<file path="src/rtl/multi_edge_detect.sv">
// Multi-channel synchronising edge detector with per-channel sticky event flags and irq.
// Define EDGE_DEBOUNCE_EN to add a per-channel debounce counter of DB_CYCLES clocks.
module multi_edge_detect #(
  parameter int WIDTH       = 8,
  parameter int SYNC_STAGES = 2,
  parameter int DB_CYCLES   = 4
) (
  input  logic                 clk,
  input  logic                 reset_n,
  input  logic [WIDTH-1:0]     d,
  input  logic [2*WIDTH-1:0]   mode,
  input  logic [WIDTH-1:0]     clr,
  output logic [WIDTH-1:0]     rise,
  output logic [WIDTH-1:0]     fall,
  output logic [WIDTH-1:0]     toggle,
  output logic [WIDTH-1:0]     event_flag,
  output logic                 irq
);

  if (WIDTH < 1 || WIDTH > 32) begin : g_bad_width
    $error("WIDTH out of range 1..32");
  end
  if (SYNC_STAGES < 2 || SYNC_STAGES > 4) begin : g_bad_sync
    $error("SYNC_STAGES out of range 2..4");
  end
  if (DB_CYCLES < 1 || DB_CYCLES > 15) begin : g_bad_db
    $error("DB_CYCLES out of range 1..15");
  end

  typedef enum logic {WARMUP, RUN} state_t;

`ifdef EDGE_DEBOUNCE_EN
  // The debounced value register is one more pipeline stage to flush before RUN.
  localparam logic [2:0] WARM_LAST = 3'(SYNC_STAGES + 1);
`else
  localparam logic [2:0] WARM_LAST = 3'(SYNC_STAGES);
`endif

  state_t                       state, state_next;
  logic [2:0]                   warm_cnt, warm_cnt_next;
  logic [SYNC_STAGES*WIDTH-1:0] sync_chain;
  logic [WIDTH-1:0]             s;
  logic [WIDTH-1:0]             v;
  logic [WIDTH-1:0]             p;
  logic [WIDTH-1:0]             qual;
  logic                         run;

  always_ff @(posedge clk or negedge reset_n) begin
    if (!reset_n) begin
      state    <= WARMUP;
      warm_cnt <= '0;
    end else begin
      state    <= state_next;
      warm_cnt <= warm_cnt_next;
    end
  end

  always_comb begin
    state_next    = state;
    warm_cnt_next = warm_cnt;
    if (state == WARMUP) begin
      if (warm_cnt == WARM_LAST) begin
        state_next    = RUN;
        warm_cnt_next = '0;
      end else begin
        warm_cnt_next = warm_cnt + 3'd1;
      end
    end
  end

  assign run = (state == RUN);

  // Lowest WIDTH bits are stage 0; d feeds nothing but that stage.
  always_ff @(posedge clk or negedge reset_n) begin
    if (!reset_n) begin
      sync_chain <= '0;
    end else begin
      sync_chain <= {sync_chain[(SYNC_STAGES-1)*WIDTH-1:0], d};
    end
  end

  assign s = sync_chain[SYNC_STAGES*WIDTH-1 -: WIDTH];

`ifdef EDGE_DEBOUNCE_EN
  localparam logic [3:0] DB_LAST = 4'(DB_CYCLES - 1);

  for (genvar gi = 0; gi < WIDTH; gi++) begin : g_db
    logic [3:0] db_cnt;
    logic       v_bit;

    // During WARMUP v follows s directly so a level held through reset gives no pulse.
    always_ff @(posedge clk or negedge reset_n) begin
      if (!reset_n) begin
        db_cnt <= '0;
        v_bit  <= 1'b0;
      end else if (!run) begin
        db_cnt <= '0;
        v_bit  <= s[gi];
      end else if (s[gi] == v_bit) begin
        db_cnt <= '0;
      end else if (db_cnt == DB_LAST) begin
        db_cnt <= '0;
        v_bit  <= s[gi];
      end else begin
        db_cnt <= db_cnt + 4'd1;
      end
    end

    assign v[gi] = v_bit;
  end
`else
  assign v = s;
`endif

  always_ff @(posedge clk or negedge reset_n) begin
    if (!reset_n) begin
      p <= '0;
    end else begin
      p <= v;
    end
  end

  assign rise   = run ? (v & ~p) : '0;
  assign fall   = run ? (~v & p) : '0;
  assign toggle = run ? (v ^ p)  : '0;

  for (genvar gi = 0; gi < WIDTH; gi++) begin : g_qual
    assign qual[gi] = (mode[2*gi] & rise[gi]) | (mode[2*gi+1] & fall[gi]);
  end

  // A qualifying pulse in the same cycle as clr keeps the flag set.
  always_ff @(posedge clk or negedge reset_n) begin
    if (!reset_n) begin
      event_flag <= '0;
    end else begin
      event_flag <= (event_flag & ~clr) | qual;
    end
  end

  assign irq = |event_flag;

endmodule

</file>
<file path="config.mk">
export PLATFORM = asap7
export DESIGN_NAME = multi_edge_detect
export DESIGN_NICKNAME = d
export VERILOG_FILES = /design/src/rtl/multi_edge_detect.sv
export SDC_FILE = /design/constraint.sdc
export NUM_CORES = 1
export LEC_CHECK = 0
export BUFFER_PORTS_ARGS = -buffer_cell BUFx2_ASAP7_75t_R
export CAP_MARGIN = 20
export CORE_MARGIN = 2
export CORE_UTILIZATION = 53
export CORNER = TC
export DETAILED_ROUTE_END_ITERATION = 12
export GPL_TIMING_DRIVEN = 0
export PLACE_DENSITY = 0.86
export SYNTH_ARGS = -nofsm -noshare
export SYNTH_HDL_FRONTEND = slang
export SYNTH_SLANG_ARGS = --single-unit
</file>
<file path="constraint.sdc">
# times in ps, capacitances in fF
create_clock -name clk -period 580 [get_ports clk]
set_clock_uncertainty 10 [all_clocks]
set_input_delay 116 -clock clk [delete_from_list [all_inputs] [get_ports clk]]
set_output_delay 116 -clock clk [all_outputs]
set_load 5 [all_outputs]
</file>
==> flow_summary.toml, run 1 <==
[routing]
drtIter0Drc = 59
wl_m3_um = 222
post_drt_wl_per_cell_um = 1.61
viasPerCell = 5.40
wl_m2_um = 126
vias = 1516
drtAntennaViolNets = 0
drc = 0
firstDrtPassIters = 4
wl_um = 452
wl_m4_um = 36

[yosys]
synthSimpleGateAreaFrac = 0.169
avgSynthCellArea_um2 = 0.172
synth_comb_area_leader = "simple AND/OR/NAND/NOR gates"
synthArstFlopShare = 1.00
yosysWarningCount = 1
yosysUniqueCellTypes = 18
synthTopCellsByCount = "INVx1 (39), DFFASRHQNx1 (36), AND3x4 (8), AO222x2 (8), OR2x2 (8)"
synth_area_um2 = 21.7
yosys-top-cells-area = "DFFASRHQNx1 (63%), INVx1 (7.9%), AND3x4 (7.5%)"
synth.top_cell.area_share = 0.630
yosys_register_bits = 36
synth_compound_area_frac = 0.0822
synthMostInstantiatedCell = "INVx1"
yosysTopAreaCell = "DFFASRHQNx1"
yosys.area_share.xor_xnor = 0.00741
synthCells = 126
synth-main-ff-cell = "DFFASRHQNx1"
synth_fa_ha_area_frac = 0
seq_area_frac_synth = 0.630

[placement]
port_buffers = 66
place_inst = 273
gp_congestion = 0.517
dp_hpwl_um = 387

[worst_setup_path]
crit_arrival_ps = 266
cp.required_ps = 454
worstSetupEndpointType = "primary output"
setup.worst_path.start_class = "register"
worst-setup-path-type = "register to primary output"
crit_fanout = 10

[clock_network]
cts_tree = "built"
root_buffer = "BUFx2"
clock_sinks = 36
cts_buffer_depth = 2
h-tree-depth = 2
clkTransAtPathRegs_ps = 32
clk_latency_ps = 51
cts_buffers = 5
ctsHoldBuffers = 0
cts_resized = 0
postCtsSetupBuffers = 0

[worst_hold_path]
hold_class = "register to register"

[timing]
final.setup.tns_ps = 0
rsz0062_at_grt = "no"
min_period_over_period = 0.676
setup_viol = 0
worstMarginPinSlew_ps = 152
hold_viol = 0
max_slew_margin = 0.526
finalCriticalPeriod_ps = 392
max_clock_freq_ghz = 2.55
slew_violations = 0

[power_and_ir_drop]
vdd_drop_max_uv = 1940
p_leak_nw = 19.9
switching_share = 0.301
p_int_mw = 0.103
clockPowerShare = 0.353
comb_power_share = 0.219
switchingPower_mw = 0.0443
seqPwrFrac = 0.428
power_density_mw_per_mm2 = 4860

[die]
start_util = 0.552
die_y_um = 10.4
fp-row-count = 23
die_w_um = 10.4
dieArea_um2 = 108
core_area_um2 = 39.2
ios = 67

[cells_and_area]
area_delta_synth_final_pct = 39.9
layout.nets = 268
fin_cells = 281
drive_above_1_share = 0.472
antenna_cells = 0

[global_routing]
grt_overflow_total = 0
grt_pass1_wl_um = 745
grt_max_degree = 37
first_global_vias = 1560
grt_usage = 0.0538

[status]
status = "finished, final reports clean"

[flow_run]
cap_violations = 0
==> cell usage in the layout (no fill, tap or decap), drive strengths merged <==
cell type  count
BUF           75
INV           45
DFFASRHQN     36
TIEHI         36
AND3          18
AO222          8
OR2            8
AO21           3
AND4           1
AND5           1
OR3            1
NAND2          1
OA211          1
XNOR2          1
==> final timing paths <==
check                               from  cells past startpoint             end  slack [ps]
setup reg to reg                     run                      4   event_flag[2]         360
setup / recovery                     run                      5       toggle[0]         188
hold / removal             sync_chain[5]                      1  sync_chain[13]          33
max in group asynchronous        reset_n                      1   sync_chain[6]         449
hold reg to reg            sync_chain[5]                      1  sync_chain[13]          33
min in group asynchronous        reset_n                      1   event_flag[5]          74
==> metrics by stage <==
stage	power (mW)	cell area, um^2	util	worst slack (ps)	hold WS [ps]
floorplan	0.0851	23.2	-	263	36.6
finish	0.147	30.3	0.772	188	33.0
detailed placement	0.0973	29.3	0.748	249	37.0
global placement	0.0969	29.3	0.748	249	37.1
global route	0.152	30.3	0.772	177	36.0
CTS	0.148	30.3	0.772	186	33.4
==> routing by layer <==
metal / up-vias / global-route usage / part of all wire
M7: - / 0 / 0
M6: 0 / 0 / 0
M5: 2 / 0.0467 / 0.15
M4: 61 / 0.0236 / 0.080
M3: 103 / 0.112 / 0.49
M2: 779 / 0.0827 / 0.28
M1: 571 / - / -
==> registers in the layout, indices dropped and copies added, names as in the netlist <==
name,cells
event_flag,8
p,8
warm_cnt,3
run,1
sync_chain,16
==> cell families after synthesis <==
kind of cell | Yosys count
buf+inv | 46
other cells | 1
flops | 36
compound gates | 12
simple gates | 30
xor+xnor | 1
==> critical path: stages (launching register included) <==
cell and delay, ps:
DFFASRHQNx1 88, INVx5 25, BUFx12f 24, AND3x4 28
OR2x2 19, BUFx2 26
==> area by class of cell <==
| type | count | area [um^2] |
|---|---|---|
| Clock buffer | 8 | 0.948 |
| Tie cell | 36 | 1.57 |
| Tap cell | 46 | 1.34 |
| Multi-Input combinational cell | 43 | 5.60 |
| Timing Repair Buffer | 66 | 4.81 |
| Fill cell | 193 | 8.95 |
| Inverter | 45 | 2.10 |
| Sequential cell | 36 | 13.6 |
| Buffer | 1 | 0.262 |
==> power by group through the flow <==
stage               registers (mW)  logic, mW  clock network (mW)
finish                      0.0630     0.0322              0.0519
CTS                         0.0631     0.0325              0.0525
floorplan                   0.0644     0.0206                   0
global route                0.0632     0.0337              0.0553
global placement            0.0647     0.0322                   0
detailed placement          0.0649     0.0324                   0
No activity file was read; power rests on OpenSTA's default activity.
==> run 2: changes to the inputs <==
--- a/config.mk
+++ b/config.mk
@@ -8,11 +8,11 @@
 export BUFFER_PORTS_ARGS = -buffer_cell BUFx2_ASAP7_75t_R
 export CAP_MARGIN = 20
 export CORE_MARGIN = 2
-export CORE_UTILIZATION = 53
+export CORE_UTILIZATION = 44
 export CORNER = TC
 export DETAILED_ROUTE_END_ITERATION = 12
 export GPL_TIMING_DRIVEN = 0
-export PLACE_DENSITY = 0.86
+export PLACE_DENSITY = 0.76
 export SYNTH_ARGS = -nofsm -noshare
 export SYNTH_HDL_FRONTEND = slang
 export SYNTH_SLANG_ARGS = --single-unit
==> constraint.sdc (replaced) <==
# times in ps, capacitances in fF
create_clock -name clk -period 350 [get_ports clk]
set_clock_uncertainty 10 [all_clocks]
set_input_delay 70 -clock clk [delete_from_list [all_inputs] [get_ports clk]]
set_output_delay 70 -clock clk [all_outputs]
set_load 5 [all_outputs]
==> run 2 against run 1 <==
Compared with the run above:
- die area rose by 12%
- critical path depth did not move
- total power grew 55%
- design area rose by 0.67%
- hold slack got worse by 28 ps
- sequential share of layout area decreased by 0.30 points
- routed wire length increased by 2.0%
==> flow_summary.toml, run 2 (same netlist as run 1, synthesis figures left out) <==
[status]
status = "finished, final reports clean"

[cells_and_area]
drive_above_1_share = 0.477
area_delta_synth_final_pct = 40.8
fin_area_um2 = 30.5
utilization = 0.653
layout_commonest_cell = "BUFx2"
layout.nets = 271
reg_top3 = "sync_chain: 16 flops, event_flag: 8 flops, p: 8 flops"
antenna_cells = 0
top_register = "sync_chain"
largest_reg_flops = 16
final_cell_mix = "BUFx2 (71), INVx1 (39), DFFASRHQNx1 (36), TIEHIx1 (36)"

[clock_network]
cts_tree = "built"
cts_buffer_depth = 2
h-tree-depth = 2
cts_resized = 0
root_buffer = "BUFx2"
clkTransAtPathRegs_ps = 31
clk_latency_ps = 50
clock_sinks = 36
cts_buffers = 5

[die]
core_area_um2 = 46.7
dieArea_um2 = 121
die_w_um = 11.0
ios = 67
die_y_um = 11.0
fp-row-count = 25
start_util = 0.464

[worst_hold_path]
hold_class = "input pin to register"

[worst_setup_path]
cp_slowest_cell = "DFFASRHQNx1"
crit_arrival_ps = 259
setup.worst_path.start_class = "register"
crit_fanout = 4
cpPeakStageDelay_ps = 87
worstSetupEndpointType = "primary output"
worst-setup-path-type = "register to primary output"
path_delay_family = "flip-flops"
cp.required_ps = 270
path_cells = "INVx5 -> BUFx3 -> AND3x2 -> OR2x2 -> BUFx2"
path_buf_inv = 3

[routing]
post_drt_wl_per_cell_um = 1.61
wl_um = 461
viasPerCell = 5.25
drtIter0Drc = 30
wl_m4_um = 35
vias = 1507
drtAntennaViolNets = 0
drc = 0
wl_m3_um = 230
firstDrtPassIters = 3
wl_m2_um = 142

[global_routing]
first_global_vias = 1450
grt_pass1_wl_um = 721
grt_usage = 0.0463
grt_overflow_total = 0
grt_max_degree = 37

[timing]
slew_violations = 0
fin_ws_ps = 11.5
max_clock_freq_ghz = 2.95
worstMarginPinSlew_ps = 159
max_slew_margin = 0.502
setup_viol = 0
min_period_over_period = 0.967
final.setup.tns_ps = 0
rsz0062_at_grt = "no"
hold_viol = 0
finalCriticalPeriod_ps = 339
holdWs_ps = 4.99

[flow_run]
cap_violations = 0

[power_and_ir_drop]
p_leak_nw = 20.3
vdd_drop_max_uv = 1850
power_density_mw_per_mm2 = 7470

[placement]
dp_hpwl_um = 389
place_ws_ps = 63.3
gp_congestion = 0.544
port_buffers = 66
dpl_cell_area_um2 = 29.5
-- run 2: layer usage --
layer,global-route usage,up-vias,part of all wire
M7,0,-,0
M6,0,0,0
M5,0.0307,0,0.11
M4,0.0236,52,0.076
M3,0.0945,96,0.50
M2,0.0786,783,0.31
M1,-,576,-
-- run 2: final cells by class --
class                      count  area (um^2)
tie                           36         1.57
sequential                    36         13.6
fill                         266         16.2
clock buffer                   7        0.714
tap                           50         1.46
buffer                         1        0.262
timing repair buffer          69         5.13
inverter                      45         2.10
multi-input combinational     43         5.60
-- run 2: timing repair --
item,CTS,global route
hold buffers,0,0
setup buffers,0,3
endpoints found under the setup margin,0,8
-- run 2: worst reg2reg max path, stage by stage, from the launching register on --
cell and delay (ps):
DFFASRHQNx1 87, INVx5 19, BUFx3 23, AND3x2 31
AO222x2 28
-- run 2: path summary, 6_finish.rpt --
kind                            slack (ps)              to  cells after the start           from
worst max-delay path                    11       toggle[6]                      5            run
worst min-delay path                     5   sync_chain[1]                      1           d[1]
worst max register to register         136   event_flag[5]                      4            run
worst min register to register          35  sync_chain[12]                      1  sync_chain[4]
max in group asynchronous              261   event_flag[7]                      1        reset_n
min in group asynchronous               27   sync_chain[9]                      1        reset_n
-- run 2: through the flow --
stage               power [mW]  cells
finish                   0.228    287
global route             0.236    287
CTS                      0.230    284
detailed placement       0.161    277
global placement         0.161    277
floorplan                0.141    161
-- run 2: power breakdown --
group          total, mW  leakage (nW)  internal [mW]  switching (mW)
Combinational     0.0533          13.2         0.0223          0.0310
Sequential         0.104          6.33          0.100         0.00415
Clock             0.0701         0.819         0.0336          0.0364
Total              0.228          20.3          0.156          0.0716
==> run 3: changes to the inputs <==
--- a/config.mk
+++ b/config.mk
@@ -13,6 +13,7 @@
 export DETAILED_ROUTE_END_ITERATION = 12
 export GPL_TIMING_DRIVEN = 0
 export PLACE_DENSITY = 0.76
+export REMOVE_ABC_BUFFERS = 1
 export SYNTH_ARGS = -nofsm -noshare
 export SYNTH_HDL_FRONTEND = slang
 export SYNTH_SLANG_ARGS = --single-unit
==> run 3 against run 2 <==
Compared with the run above:
- via count fell by 0.46%
- clock power is 23% higher
- fmax is 0.15% lower
- routed wire length fell by 3.3%
==> flow_summary.toml, run 3 (same netlist as run 1, synthesis figures left out) <==
[worst_setup_path]
reg2reg_from = "run"
cpPeakStageDelay_ps = 86
worst-setup-path-type = "register to primary output"
cp.required_ps = 270
setup.worst_path.start_class = "register"
cp_slowest_cell = "DFFASRHQNx1"
r2r_slack_ps = 134
path_buf_inv = 2
reg2reg_to = "event_flag[1]"
crit_fanout = 18
path_delay_family = "flip-flops"
crit_arrival_ps = 259
worstSetupEndpointType = "primary output"
crit_path_start = "run"
reg2reg_depth = 3
path_cells = "INVx5 -> AND3x1 -> OR2x2 -> BUFx2"

[cells_and_area]
top_register = "sync_chain"
reg_top3 = "sync_chain: 16 flops, event_flag: 8 flops, p: 8 flops"
area_delta_synth_final_pct = 42.3
final_cell_mix = "BUFx2 (79), INVx1 (39), DFFASRHQNx1 (36), TIEHIx1 (36)"
utilization = 0.660
layout_commonest_cell = "BUFx2"
antenna_cells = 0
largest_reg_flops = 16
fin_area_um2 = 30.8
fin_cells = 293
drive_above_1_share = 0.490
layout.nets = 276

[worst_hold_path]
hold_depth = 2
hold_class = "input pin to register"
min_from = "d[5]"
holdPathEnd = "sync_chain[5]"

[routing]
wl_m3_um = 195
top_layer_used = "M5"
wl_um = 446
wl_m2_um = 165
vias = 1500
drc = 0
viasPerCell = 5.12
drtIter0Drc = 22
drtAntennaViolNets = 0
firstDrtPassIters = 4
wl_m4_um = 45
post_drt_wl_per_cell_um = 1.52

[placement]
place_ws_ps = 68.5
dp_hpwl_um = 368
place_inst = 276
gp_congestion = 0.544
port_buffers = 66
dpl_cell_area_um2 = 29.2

[clock_network]
clk_latency_ps = 51
cts_tree = "built"
clkTransAtPathRegs_ps = 32
cts_resized = 0
cts_buffers = 5
h-tree-depth = 2
clock_sinks = 36
root_buffer = "BUFx2"
cts_buffer_depth = 2

[timing]
max_clock_freq_ghz = 2.95
slew_violations = 0
worstMarginPinSlew_ps = 154
finalCriticalPeriod_ps = 339
min_period_over_period = 0.969
fin_ws_ps = 11.0
max_slew_margin = 0.519
final.setup.tns_ps = 0
hold_viol = 0
setup_viol = 0

[power_and_ir_drop]
power_density_mw_per_mm2 = 7950
p_leak_nw = 19.8
vdd_drop_max_uv = 1710

[flow_run]
cap_violations = 0

[die]
die_y_um = 11.0
ios = 67
die_w_um = 11.0
dieArea_um2 = 121
fp-row-count = 25
core_area_um2 = 46.7
start_util = 0.464

[status]
status = "finished, final reports clean"

[global_routing]
grt_max_degree = 37
grt_overflow_total = 0
grt_pass1_wl_um = 706
first_global_vias = 1426
grt_usage = 0.0449
[run 3: worst reg2reg max path, stage by stage (launching register included)]
cell and delay [ps]:
DFFASRHQNx1 86, INVx5 34, AND3x1 39, AO222x2 30
[run 3: power by group]
part / total (mW) / internal [mW] / leakage [nW] / switching (mW)
Combinational: 0.0547 / 0.0234 / 12.3 / 0.0313
Sequential: 0.104 / 0.100 / 6.33 / 0.00405
Clock: 0.0860 / 0.0479 / 1.19 / 0.0381
Total: 0.245 / 0.172 / 19.8 / 0.0734
[run 3: repair_timing]
action | CTS | global route
hold buffers | 0 | 8
endpoints found under the hold margin | 0 | 8
endpoints found under the setup margin | 0 | 8
setup buffers | 0 | 1
[run 3: layout make-up]
cell class / instances / area, um^2
multi-input cells: 43 / 5.60
flip-flops and latches: 36 / 13.6
inverters: 45 / 2.10
fillers: 247 / 15.8
well taps: 50 / 1.46
repair buffers: 75 / 5.48
clock buffers: 8 / 0.948
tie cells: 36 / 1.57
[run 3: how the worst max path moves through the flow]
stage                 to  depth (start not counted)
5_1_grt        toggle[2]                          4
3_5_place_dp   toggle[2]                          4
6_report       toggle[2]                          4
4_1_cts        toggle[2]                          4
2_1_floorplan  toggle[2]                          3
3_3_place_gp   toggle[2]                          4
[run 3: per-stage QoR]
| step | hold WS [ps] | power (mW) |
|---|---|---|
| after floorplan | 36.6 | 0.141 |
| after global placement | 36.7 | 0.161 |
| after detailed placement | 36.9 | 0.161 |
| after CTS | 2.54 | 0.245 |
| after global routing | 17.2 | 0.253 |
| final | 21.2 | 0.245 |
[run 3: layer usage]
layer | GRT usage | vias up
M7 | 0 | -
M6 | 0 | 0
M5 | 0.0233 | 0
M4 | 0.0259 | 37
M3 | 0.0834 | 97
M2 | 0.0887 | 779
M1 | - | 587
